### src/rtl/counter_arbiter_if.sv
// Request/grant bus between two requesters and the shared counter arbiter.
// The master modport is the requester side; the slave modport is the arbiter.
interface counter_arbiter_if #(
  parameter int WIDTH = 5
);
  // Handshake: req[i] is a level request held high by requester i until it is served.
  // A grant is the cycle gnt[i] rises. The granted limit is captured on that edge.
  // gnt[i] stays high for the whole count. done[i] pulses for one cycle when the count ends.
  // A request that is still high after done is treated as a new request.
  logic [1:0]       req;
  logic [WIDTH-1:0] limit0;
  logic [WIDTH-1:0] limit1;
  logic [1:0]       gnt;
  logic             busy;
  logic [WIDTH-1:0] q;
  logic [1:0]       done;

  modport master (
    output req, limit0, limit1,
    input  gnt, busy, q, done
  );

  modport slave (
    input  req, limit0, limit1,
    output gnt, busy, q, done
  );
endinterface

### src/rtl/counter_arbiter.sv
// Round-robin arbiter that lends one shared up-counter to two requesters (IDLE/COUNT/DONE).
// Optional macro COUNTER_ARB_ABORT_EN: dropping the granted req during COUNT aborts the count.
module counter_arbiter #(
  parameter int WIDTH = 5
) (
  input  logic              clk,
  input  logic              reset,
  counter_arbiter_if.slave  bus,
  output logic [1:0]        state_o
);

  typedef enum logic [1:0] {
    IDLE  = 2'd0,
    COUNT = 2'd1,
    DONE  = 2'd2
  } state_e;

  state_e           state_q;
  logic [1:0]       gnt_q;
  logic [1:0]       done_q;
  logic             busy_q;
  logic [WIDTH-1:0] q_q;
  logic [WIDTH-1:0] limit_q;
  logic             last_q;

  logic             win_d;
  logic [1:0]       gnt_d;
  logic [WIDTH-1:0] limit_d;

  // A single request wins outright; a contested grant goes to the one not served last.
  always_comb begin
    win_d = bus.req[1];
    if (&bus.req) begin
      win_d = ~last_q;
    end
    gnt_d   = win_d ? 2'b10 : 2'b01;
    limit_d = win_d ? bus.limit1 : bus.limit0;
  end

  always_ff @(posedge clk or posedge reset) begin
    if (reset) begin
      state_q <= IDLE;
      gnt_q   <= 2'b00;
      done_q  <= 2'b00;
      busy_q  <= 1'b0;
      q_q     <= '0;
      limit_q <= '0;
      last_q  <= 1'b1;
    end else begin
      case (state_q)
        IDLE: begin
          done_q <= 2'b00;
          q_q    <= '0;
          if (|bus.req) begin
            state_q <= COUNT;
            gnt_q   <= gnt_d;
            busy_q  <= 1'b1;
            limit_q <= limit_d;
            last_q  <= win_d;
          end
        end
        COUNT: begin
`ifdef COUNTER_ARB_ABORT_EN
          if (!(|(bus.req & gnt_q))) begin
            state_q <= IDLE;
            gnt_q   <= 2'b00;
            busy_q  <= 1'b0;
            q_q     <= '0;
          end else
`endif
          // Stop on the limit rather than wrapping, so the maximum limit is reachable.
          if (q_q == limit_q) begin
            state_q <= DONE;
            done_q  <= gnt_q;
            gnt_q   <= 2'b00;
            busy_q  <= 1'b0;
          end else begin
            q_q <= q_q + WIDTH'(1);
          end
        end
        DONE: begin
          state_q <= IDLE;
          done_q  <= 2'b00;
          q_q     <= '0;
        end
        default: begin
          state_q <= IDLE;
          gnt_q   <= 2'b00;
          done_q  <= 2'b00;
          busy_q  <= 1'b0;
          q_q     <= '0;
        end
      endcase
    end
  end

  assign bus.gnt  = gnt_q;
  assign bus.busy = busy_q;
  assign bus.q    = q_q;
  assign bus.done = done_q;
  assign state_o  = state_q;

endmodule

### src/flat_wrapper.sv
// flat-port wrapper written by rule: the top's interface ports become plain ports
module counter_arbiter_flat 
#(
  parameter int WIDTH = 5
)
  (clk, reset, state_o, bus_req, bus_limit0, bus_limit1, bus_gnt, bus_busy, bus_q, bus_done);
  counter_arbiter_if #(.WIDTH(WIDTH)) bus_i ();
  input  logic clk;
  input  logic reset;
  output logic [1:0] state_o;
  input wire logic [$bits(bus_i.req)-1:0] bus_req;
  input wire logic [$bits(bus_i.limit0)-1:0] bus_limit0;
  input wire logic [$bits(bus_i.limit1)-1:0] bus_limit1;
  output wire logic [$bits(bus_i.gnt)-1:0] bus_gnt;
  output wire logic [$bits(bus_i.busy)-1:0] bus_busy;
  output wire logic [$bits(bus_i.q)-1:0] bus_q;
  output wire logic [$bits(bus_i.done)-1:0] bus_done;
  assign bus_i.req = bus_req;
  assign bus_i.limit0 = bus_limit0;
  assign bus_i.limit1 = bus_limit1;
  assign bus_gnt = bus_i.gnt;
  assign bus_busy = bus_i.busy;
  assign bus_q = bus_i.q;
  assign bus_done = bus_i.done;
  counter_arbiter #(.WIDTH(WIDTH)) u_core (.clk(clk), .reset(reset), .bus(bus_i), .state_o(state_o));
endmodule
### config.mk
export PLATFORM = asap7
export DESIGN_NAME = counter_arbiter_flat
export DESIGN_NICKNAME = d
export VERILOG_FILES = /design/src/rtl/counter_arbiter_if.sv /design/src/rtl/counter_arbiter.sv /design/src/flat_wrapper.sv
export SDC_FILE = /design/constraint.sdc
export NUM_CORES = 1
export LEC_CHECK = 0
export ABC_AREA = 1
export BUFFER_PORTS_ARGS = -buffer_cell BUFx2_ASAP7_75t_R
export CAP_MARGIN = 20
export CORE_ASPECT_RATIO = 1.2
export CORE_UTILIZATION = 53
export CORNER = WC
export DETAILED_ROUTE_END_ITERATION = 12
export PLACE_DENSITY = 0.74
export SLEW_MARGIN = 0
export SYNTH_ARGS = -nofsm -noshare
export SYNTH_HDL_FRONTEND = slang
export SYNTH_SLANG_ARGS = --single-unit
### constraint.sdc
# times in ps, capacitances in fF
create_clock -name clk -period 410 [get_ports clk]
set_input_delay 82 -clock clk [delete_from_list [all_inputs] [get_ports clk]]
set_output_delay 82 -clock clk [all_outputs]
set_load 1 [all_outputs]
### Yosys cells after proc, flatten, opt, wreduce, memory -nomap -nowiden

Cells that the tools add are included.

* input port bits: 14
* register bits: 18
* output and inout port bits: 12

* bitwise gates (word level): 2
* reduce and logical (&&, ||, !) cells: 6
* multiplexer cells: 16
* equal/unequal tests: 6
* add/subtract/negate cells: 1

Operator list (number)
* two-way mux 5 bit: 3
* two-way mux 2 bit: 7
* case mux 2 bit (3 select lines): 1
* AND reduction 2 bit: 3
* adder 5 x 1 -> 5 bit (second input constant): 1
* == test 5 bit: 1
* != test 2 x 1 -> 1 bit (second input constant): 2
* case mux 2 bit (2 select lines): 1
* two-way mux 1 bit: 3
* case mux 1 bit (3 select lines): 1
* AND reduction 3 bit: 1
* == test 2 x 1 -> 1 bit (second input constant): 1
* == test 2 bit (second input constant): 1
* logical NOT 2 bit: 1
* != test 2 bit (second input constant): 1
* inverter 1 bit: 2
* OR reduction 2 bit: 1

### Logic depth before layout (Yosys ltp)

Gate-level depths: netlist of the first run.

* depth after elaboration: 5
* mapped depth: 7
* depth with buffers taken out: 6

### Least setup slack after synthesis of the first run

OpenSTA, ideal clock, no wires.

* path kind: register to register
* from: register u_core.q_q[2] (netlist: u_core.bus.q[2])
* to: register u_core.gnt_q[0] (netlist: u_core.bus.gnt[0])
* stages on the path, launching flop included: 7
* arrival: 313.4 ps
* setup slack: 60.3 ps
* buffers on the path: 0
* setup time: 36.3 ps
* clock period less this slack: 349.7 ps
* cells stage by stage: DFFASRHQNx1 > XOR2x2 > NOR2x2 > INVx3 > OAI21x1 > NAND3x1 > NAND2x1

* longest elaborated chain between the ends: 3

RTL lines
* start, declared: RTL line counter_arbiter.sv:22 `logic [WIDTH-1:0] q_q;`
* start signal, assigned: RTL line counter_arbiter.sv:78 `q_q <= q_q + WIDTH'(1);`
* == test 5 bit: RTL line counter_arbiter.sv:72 `if (q_q == limit_q) begin`
* != test 2 x 1 -> 1 bit (no source line)
* AND reduction 3 bit (no source line)
* end signal, assigned: RTL line counter_arbiter.sv:56 `gnt_q <= gnt_d;`
* end, declared: RTL line counter_arbiter.sv:19 `logic [1:0] gnt_q;`

No other way between the ends.
A chain may end at the register's enable or synchronous reset.

### Worst setup path after layout of the first run

* from: register u_core.q_q[1] (netlist: u_core.bus.q[1])
* to: register u_core.gnt_q[1] (netlist: u_core.bus.gnt[1])

The elaborated chain is that of the path after synthesis.

==> results_dict.tcl, run 1 <==
set metrics [dict create \
    status "finished clean" \
    fin_crit_ps 368 \
    cp-start-kind "register" \
    total_power_mw 0.239 \
    tightest_slew_ps 236 \
    drtIter0Drc 10 \
    rows 22 \
    slew_viol_final 0 \
    viasPerCell 5.13 \
    die_area_um2 57.2 \
    io_pins 26 \
    p_per_area_nw_per_um2 11800 \
    clockBufferDepth 2 \
    crit_path_cell_trace "XOR2x2 > NOR3x1 > AOI21x1 > NOR2x1 > OAI21x1" \
    numPortBuffers 25 \
    clock_latency_ps 65 \
    synth.area.top_cells "DFFASRHQNx1 42%, AOI21x1 7.8%, XOR2x2 7.8%" \
    dp_hpwl_um 216 \
    rsz0062_at_grt "no" \
    cts_resized 0 \
    critPathArrivalTime_ps 404 \
    hold_viol 0 \
    htreeDepth 1 \
    wl_m3_um 130 \
    ir_worst_vdd_v 0.00650 \
    min_path_cells 3 \
    start_util_pct 54.8 \
    dr.pass1.iters 2 \
    layout-drive-gt1-share_pct 34.4 \
    drt_wl_total_um 248 \
    ant_nets 0 \
    drc 0 \
    grt_pass1_wl_um 441 \
    hold_buffers 0 \
    syn_to_final_growth_pct 24.2 \
    fmax_mhz 2710 \
    r2r_cells 5 \
    antenna_cells 0 \
    r2r_setup_slack_ps 42 \
    final_cell_mix "32 x BUFx2, 18 x DFFASRHQNx1, 18 x TIEHIx1" \
    synthDominantCellAreaShare_pct 41.7 \
    syn_avg_cell_area_um2 0.151 \
    clk_pin_slew_worst_paths_ps 44 \
    finalWeightedCongestion 0.489 \
    cpMaxStageDelayCell "DFFASRHQNx1" \
    core_um2 29.8 \
    cp-end-kind "register" \
    min_path_type "input port to register" \
    final_nets 170 \
    nFillCells 177 \
    m4RoutedLength_um 17 \
    relSlewSlack_pct 26.1 \
    postSynthCellCount 108 \
    synth_seq_area_share_pct 41.7 \
    cts_tree "done" \
    synth-main-ff-cell "DFFASRHQNx1" \
    yosys_warnings 1 \
    ys_types 22 \
    cts_setup_buffers 0 \
    stdcell_area_um2 20.3 \
    tns_ps 0 \
    grt_usage_pct 5.99 \
    gr-total-overflow 0 \
    fin_crit_sh_pct 89.9 \
    maxCapViolCount 0 \
    netlist_area_um2 16.4 \
    final_common_cell "BUFx2" \
    slowest_delay_ps 141 \
    via_count 1016 \
    setup_viol 0 \
    avgRoutedWirePerCell_um 1.25 \
    clockRootBuffer "BUFx2" \
    grt_pass1_vias 1047 \
    die_height_um 8.09 \
    path_max_fanout 6 \
    cts_made_buffers 3 \
    clock-sinks 18 \
    async_flop_share_pct 100 \
    die_x_um 7.07 \
    p_leak_nw 185 \
    wl_m2_um 92 \
    critPathKind "register to register" \
    required_ps 446 \
    ys_seq_elements 18 \
    yosys.area.top_type "DFFASRHQNx1" \
    fin_worst_skew_ps 5.29 \
    grt_max_degree 19 \
    place_area_um2 20.1 \
]
==> stage by stage <==
step | hold WS, ps | util [%] | worst slack, ps | std cells
2_1_floorplan | 79.9 | - | 60.3 | 125
3_3_place_gp | 83.3 | 67.4 | 48.7 | 195
3_5_place_dp | 84.6 | 67.4 | 43.8 | 195
4_1_cts | 37.4 | 68.1 | 40.6 | 198
5_1_grt | 34.3 | 68.1 | 26.7 | 198
6_report | 38.7 | 68.1 | 41.5 | 198
==> sequential cells by signal (all words and copies together), names as in the netlist <==
signal / count
u_core.last_q: 1
u_core.bus.busy: 1
u_core.bus.done: 2
u_core.state_o: 2
u_core.limit_q: 5
u_core.bus.q: 5
u_core.bus.gnt: 2
==> path summary, 6_finish.rpt <==
path,from,end
max reg2reg,u_core.bus.q[1],u_core.bus.gnt[1]
max,u_core.bus.q[1],u_core.bus.gnt[1]
min reg2reg,u_core.bus.done[0],u_core.bus.done[0]
max in group asynchronous,reset,u_core.last_q
min in group asynchronous,reset,u_core.bus.done[1]
min,bus_limit1[2],u_core.limit_q[2]
==> cells in the mapped netlist (3+ instances only) <==
| master | instances |
|---|---|
| NOR2x1 | 9 |
| INVx1 | 17 |
| DFFASRHQNx1 | 18 |
| OAI22x1 | 5 |
| AOI21x1 | 11 |
| AO21x1 | 7 |
| XOR2x2 | 8 |
| NAND2x1 | 6 |
| NAND2x2 | 3 |
| OAI21x1 | 5 |
==> critical path: cells and delay by family (launching register included) <==
| kind | cells | cell delay (ps) |
|---|---|---|
| DFF | 1 | 141 |
| xor gates and xnor gates | 1 | 71 |
| and+or+nand+nor | 2 | 65 |
| AOI/OAI and AO/OA | 2 | 61 |
==> where the power goes <==
| group | leakage, nW | switching, mW | internal (mW) |
|---|---|---|---|
| clock network | 2.83 | 0.0116 | 0.00592 |
| registers | 41.4 | 0.0205 | 0.0634 |
| logic | 141 | 0.0728 | 0.0648 |
==> cell type report <==
type,instances,area [um^2],share of cell area [%]
Multi-Input combinational cell,65,8.08,39.8
Sequential cell,18,6.82,33.6
Timing Repair Buffer,29,2.11,10.4
Tap cell,44,1.28,6.32
Inverter,21,1.01,4.95
Tie cell,18,0.787,3.88
Clock buffer,3,0.219,1.08
==> cells by family after synthesis <==
| kind of cell | Yosys count | share of synthesized area [%] |
|---|---|---|
| AOI/OAI and AO/OA | 29 | 20.2 |
| xor gates and xnor gates | 12 | 11.9 |
| buffers and inverters | 24 | 8.65 |
| DFF | 18 | 41.7 |
| other | 1 | 0.267 |
| and+or+nand+nor | 24 | 17.2 |
==> metal layers <==
layer | vias to the layer above | track usage (%) | share of wire, %
M3 | 39 | 12.0 | 52
M1 | 406 | - | -
M4 | 14 | 2.79 | 6.9
M6 | 0 | 0 | 0
M7 | - | 0 | 0
M5 | 0 | 2.31 | 3.2
M2 | 557 | 12.2 | 37
Power figures use the tool's default switching activity.
==> run 2: changes to the inputs <==
--- a/config.mk
+++ b/config.mk
@@ -9,10 +9,10 @@
 export BUFFER_PORTS_ARGS = -buffer_cell BUFx2_ASAP7_75t_R
 export CAP_MARGIN = 20
 export CORE_ASPECT_RATIO = 1.2
-export CORE_UTILIZATION = 53
+export CORE_UTILIZATION = 40
 export CORNER = WC
 export DETAILED_ROUTE_END_ITERATION = 12
-export PLACE_DENSITY = 0.74
+export PLACE_DENSITY = 0.59
 export SLEW_MARGIN = 0
 export SYNTH_ARGS = -nofsm -noshare
 export SYNTH_HDL_FRONTEND = slang
==> run 2 against run 1 <==
Sequential share of layout area down 0.57 points. Hold slack worse by 1.4 ps. Setup slack worse by 2.5 ps. Register-to-register slack worse by 2 ps.
==> results_dict.tcl, run 2 (same netlist as run 1, synthesis figures left out) <==
set metrics [dict create \
    die_area_um2 70.6 \
    grt_max_degree 19 \
    die_height_um 9.00 \
    clockBufferDepth 2 \
    final_nets 170 \
    start_util_pct 41.9 \
    required_ps 447 \
    clk_pin_slew_worst_paths_ps 46 \
    stdcell_area_um2 20.7 \
    cpMaxStageDelayCell "DFFASRHQNx1" \
    drt_wl_total_um 264 \
    setup_viol 0 \
    grt_usage_pct 5.28 \
    cp-start-kind "register" \
    clockRootBuffer "BUFx2" \
    grt_pass1_wl_um 457 \
    r2r_cells 5 \
    min_path_type "input port to register" \
    timing.rr.end "u_core.bus.gnt[1]" \
    relSlewSlack_pct 24.3 \
    finalWeightedCongestion 0.500 \
    ir_worst_vdd_v 0.00501 \
    numPortBuffers 25 \
    path_max_fanout 6 \
    cpLargestDelayFamily "flip-flops" \
    status "finished clean" \
    timing.critical_path.buf_inv 0 \
    ant_nets 0 \
    cp.depth 5 \
    p_per_area_nw_per_um2 11900 \
    core_um2 39.0 \
    die_x_um 7.84 \
    gr-total-overflow 0 \
    cp-end-kind "register" \
    maxCapViolCount 0 \
    timing.hold.ws_ps 37.3 \
    rows 25 \
    slew_viol_final 0 \
    dp_hpwl_um 228 \
    antenna_cells 0 \
    tns_ps 0 \
    layout-drive-gt1-share_pct 34.8 \
    fin_worst_skew_ps 6.00 \
    fin_crit_ps 371 \
    final_common_cell "BUFx2" \
    via_count 1013 \
    crit_path_start "u_core.bus.q[1]" \
    rsz0062_at_grt "no" \
    slowest_delay_ps 142 \
    htreeDepth 1 \
    reg2reg_from "u_core.bus.q[1]" \
    hold_viol 0 \
    fin_crit_sh_pct 90.5 \
    fmax_mhz 2700 \
    crit_path_cell_trace "XOR2x2 > NOR3x1 > AOI21x1 > NOR2x1 > OAI21x1" \
    viasPerCell 4.94 \
    cts_tree "done" \
    drc 0 \
    cts_resized 0 \
    critPathArrivalTime_ps 408 \
    io_pins 26 \
    dr.pass1.iters 2 \
    clock_latency_ps 66 \
    clock-sinks 18 \
    r2r_setup_slack_ps 39 \
    tightest_slew_ps 242 \
    final_cell_mix "32 x BUFx2, 18 x DFFASRHQNx1, 18 x TIEHIx1" \
    drtIter0Drc 3 \
    crit_end "u_core.bus.gnt[1]" \
    avgRoutedWirePerCell_um 1.29 \
    grt_pass1_vias 1014 \
    cts_made_buffers 3 \
    syn_to_final_growth_pct 26.3 \
    critPathKind "register to register" \
    cts_setup_buffers 0 \
    p_leak_nw 188 \
    hold_buffers 0 \
    place_area_um2 20.3 \
]
[run 2: cell types whose count changed in the layout (fill, tap and decap cells not counted), sizes merged]
cell	before	now
BUF	32	33
[run 2: per-layer routing]
metal	track usage, %	up-vias	wire length [um]
M2	11.1	550	98
M6	0	0	0
M1	-	409	-
M4	1.94	14	17
M5	2.29	0	11
M7	0	-	0
M3	10.5	40	136
[run 2: worst min path at each step]
stage | from | end | slack, ps | cells after the start
CTS | bus_limit1[3] | u_core.limit_q[3] | 35 | 3
detailed placement | u_core.bus.gnt[0] | u_core.bus.done[0] | 84 | 1
floorplan | u_core.bus.busy | u_core.bus.busy | 80 | 1
global placement | u_core.bus.gnt[0] | u_core.bus.done[0] | 83 | 1
finish | bus_limit1[3] | u_core.limit_q[3] | 37 | 3
global route | bus_limit1[2] | u_core.limit_q[2] | 34 | 3
[run 2: area by class of cell]
| cell class | count | area (um^2) |
|---|---|---|
| inverters | 21 | 1.01 |
| fillers | 222 | 18.3 |
| tie cells | 18 | 0.787 |
| clock buffers | 4 | 0.394 |
| multi-input cells | 65 | 8.08 |
| repair buffers | 29 | 2.11 |
| flip-flops and latches | 18 | 6.82 |
| well taps | 50 | 1.46 |
[run 2: per-stage QoR]
step / setup slack [ps] / instances / power, mW / utilization (%)
after floorplan: 60.3 / 125 / 0.203 / -
after global placement: 49.3 / 201 / 0.223 / 52.0
after detailed placement: 41.8 / 201 / 0.225 / 52.0
after CTS: 36.5 / 205 / 0.249 / 53.0
after global routing: 26.6 / 205 / 0.258 / 53.0
final: 39.0 / 205 / 0.246 / 53.0
[run 2: power by group]
| part | switching (mW) | total, mW | internal (mW) |
|---|---|---|---|
| Clock | 0.0123 | 0.0245 | 0.0123 |
| Sequential | 0.0201 | 0.0836 | 0.0634 |
| Combinational | 0.0733 | 0.138 | 0.0647 |
| Total | 0.106 | 0.246 | 0.140 |
[run 2: worst reg2reg max path, stage by stage, from the launching register on]
cell         delay (ps)
DFFASRHQNx1         142
XOR2x2               72
NOR3x1               32
AOI21x1              41
NOR2x1               35
OAI21x1              21
==> run 3: changes to the inputs <==
--- a/config.mk
+++ b/config.mk
@@ -11,6 +11,7 @@
 export CORE_ASPECT_RATIO = 1.2
 export CORE_UTILIZATION = 40
 export CORNER = WC
+export CTS_BUF_LIST = BUFx2_ASAP7_75t_R
 export DETAILED_ROUTE_END_ITERATION = 12
 export PLACE_DENSITY = 0.59
 export SLEW_MARGIN = 0
==> run 3 against run 2 <==
Register-to-register slack got worse by 2 ps. Setup slack worse by 1.9 ps. Design area shrank 0.56%. Hold slack lost 1.7 ps. Clock power fell by 22%. Combinational power is essentially flat. Highest routed layer unchanged.
==> results_dict.tcl, run 3 (same netlist as run 1, synthesis figures left out) <==
set metrics [dict create \
    final_cell_mix "32 x BUFx2, 18 x DFFASRHQNx1, 18 x TIEHIx1" \
    numPortBuffers 25 \
    cpLargestDelayFamily "flip-flops" \
    grt_pass1_vias 1014 \
    io_pins 26 \
    syn_to_final_growth_pct 25.6 \
    finalWeightedCongestion 0.500 \
    grt_pass1_wl_um 455 \
    cts_setup_buffers 0 \
    min_path_type "input port to register" \
    fin_crit_sh_pct 90.9 \
    avgRoutedWirePerCell_um 1.29 \
    ir_worst_vdd_v 0.00436 \
    clock-sinks 18 \
    drt_wl_total_um 264 \
    gr-total-overflow 0 \
    drtIter0Drc 1 \
    tightest_slew_ps 244 \
    rsz0062_at_grt "no" \
    cp-end-kind "register" \
    crit_path_cell_trace "XOR2x2 > NOR3x1 > AOI21x1 > NOR2x1 > OAI21x1" \
    wl_m3_um 137 \
    via_count 1018 \
    fin_worst_skew_ps 5.71 \
    multiInputGateArea_um2 8.08 \
    antenna_cells 0 \
    clk_pin_slew_worst_paths_ps 49 \
    htreeDepth 1 \
    slowest_delay_ps 142 \
    maxCapViolCount 0 \
    timing.critical_path.buf_inv 0 \
    rows 25 \
    cpMaxStageDelayCell "DFFASRHQNx1" \
    nFillCells 219 \
    critPathArrivalTime_ps 410 \
    layout_setup_ws_ps 37.2 \
    path_max_fanout 6 \
    cts_resized 0 \
    dr.pass1.iters 2 \
    start_util_pct 41.9 \
    cts_tree "done" \
    setup_viol 0 \
    hold_buffers 0 \
    required_ps 447 \
    clockRootBuffer "BUFx2" \
    die_area_um2 70.6 \
    tns_ps 0 \
    viasPerCell 4.97 \
    die_x_um 7.84 \
    final-seq-area_um2 6.82 \
    clockBufferDepth 2 \
    die_height_um 9.00 \
    dp_hpwl_um 228 \
    fin_crit_ps 373 \
    layout-drive-gt1-share_pct 34.8 \
    place_ws_ps 41.8 \
    grt_usage_pct 5.24 \
    wl_m2_um 99 \
    drc 0 \
    final_nets 170 \
    grt_max_degree 19 \
    critPathKind "register to register" \
    timing.hold.ws_ps 35.6 \
    relSlewSlack_pct 23.7 \
    core_um2 39.0 \
    m4RoutedLength_um 16 \
    slew_viol_final 0 \
    p_leak_nw 185 \
    status "finished clean" \
    final_common_cell "BUFx2" \
    cp-start-kind "register" \
    cts_made_buffers 3 \
    fmax_mhz 2680 \
    p_per_area_nw_per_um2 11700 \
    clock_latency_ps 66 \
    ant_nets 0 \
    hold_viol 0 \
]
## run 3: cell types whose count changed in the layout (fill, tap and decap cells not counted), sizes merged
cell,change
BUF,-1
INV,+1
## run 3: cell type report
cell class	count	area share, %
tie cells	18	3.83
flip-flops and latches	18	33.2
well taps	50	7.10
clock inverters	1	0.284
clock buffers	3	1.06
multi-input cells	65	39.3
inverters	21	4.90
repair buffers	29	10.3
## run 3: worst paths after layout
kind                                   start            endpoint  slack (ps)  depth (start not counted)
min reg2reg                u_core.bus.gnt[0]  u_core.bus.done[0]          83                          1
max reg2reg                  u_core.bus.q[1]   u_core.bus.gnt[1]          37                          5
min in group asynchronous              reset  u_core.bus.done[1]          67                          2
min                            bus_limit1[3]   u_core.limit_q[3]          36                          3
max in group asynchronous              reset       u_core.last_q         236                          2
max                          u_core.bus.q[1]   u_core.bus.gnt[1]          37                          5
## run 3: metal layers
metal  vias up  track usage (%)  share of wire (%)
M2         556             11.1                 38
M3          40             10.5                 52
M7           -                0                  0
M6           0                0                  0
M5           0             2.10                3.4
M4          13             1.94                6.1
M1         409                -                  -
## run 3: through the flow
| step | std cells | util (%) | power [mW] | instance area [um^2] |
|---|---|---|---|---|
| finish | 205 | 52.7 | 0.241 | 20.5 |
| global route | 205 | 52.7 | 0.252 | 20.5 |
| CTS | 205 | 52.7 | 0.243 | 20.5 |
| detailed placement | 201 | 52.0 | 0.225 | 20.3 |
| global placement | 201 | 52.0 | 0.223 | 20.3 |
| floorplan | 125 | - | 0.203 | 17.1 |
## run 3: where the power goes
group	internal, mW	switching [mW]	leakage [nW]
Clock	0.00642	0.0126	3.54
Combinational	0.0647	0.0733	141
Sequential	0.0634	0.0202	41.4
## run 3: worst min-delay path: stages
cell and delay [ps]:
BUFx2 24, AOI21x1 16, AOI21x1 11
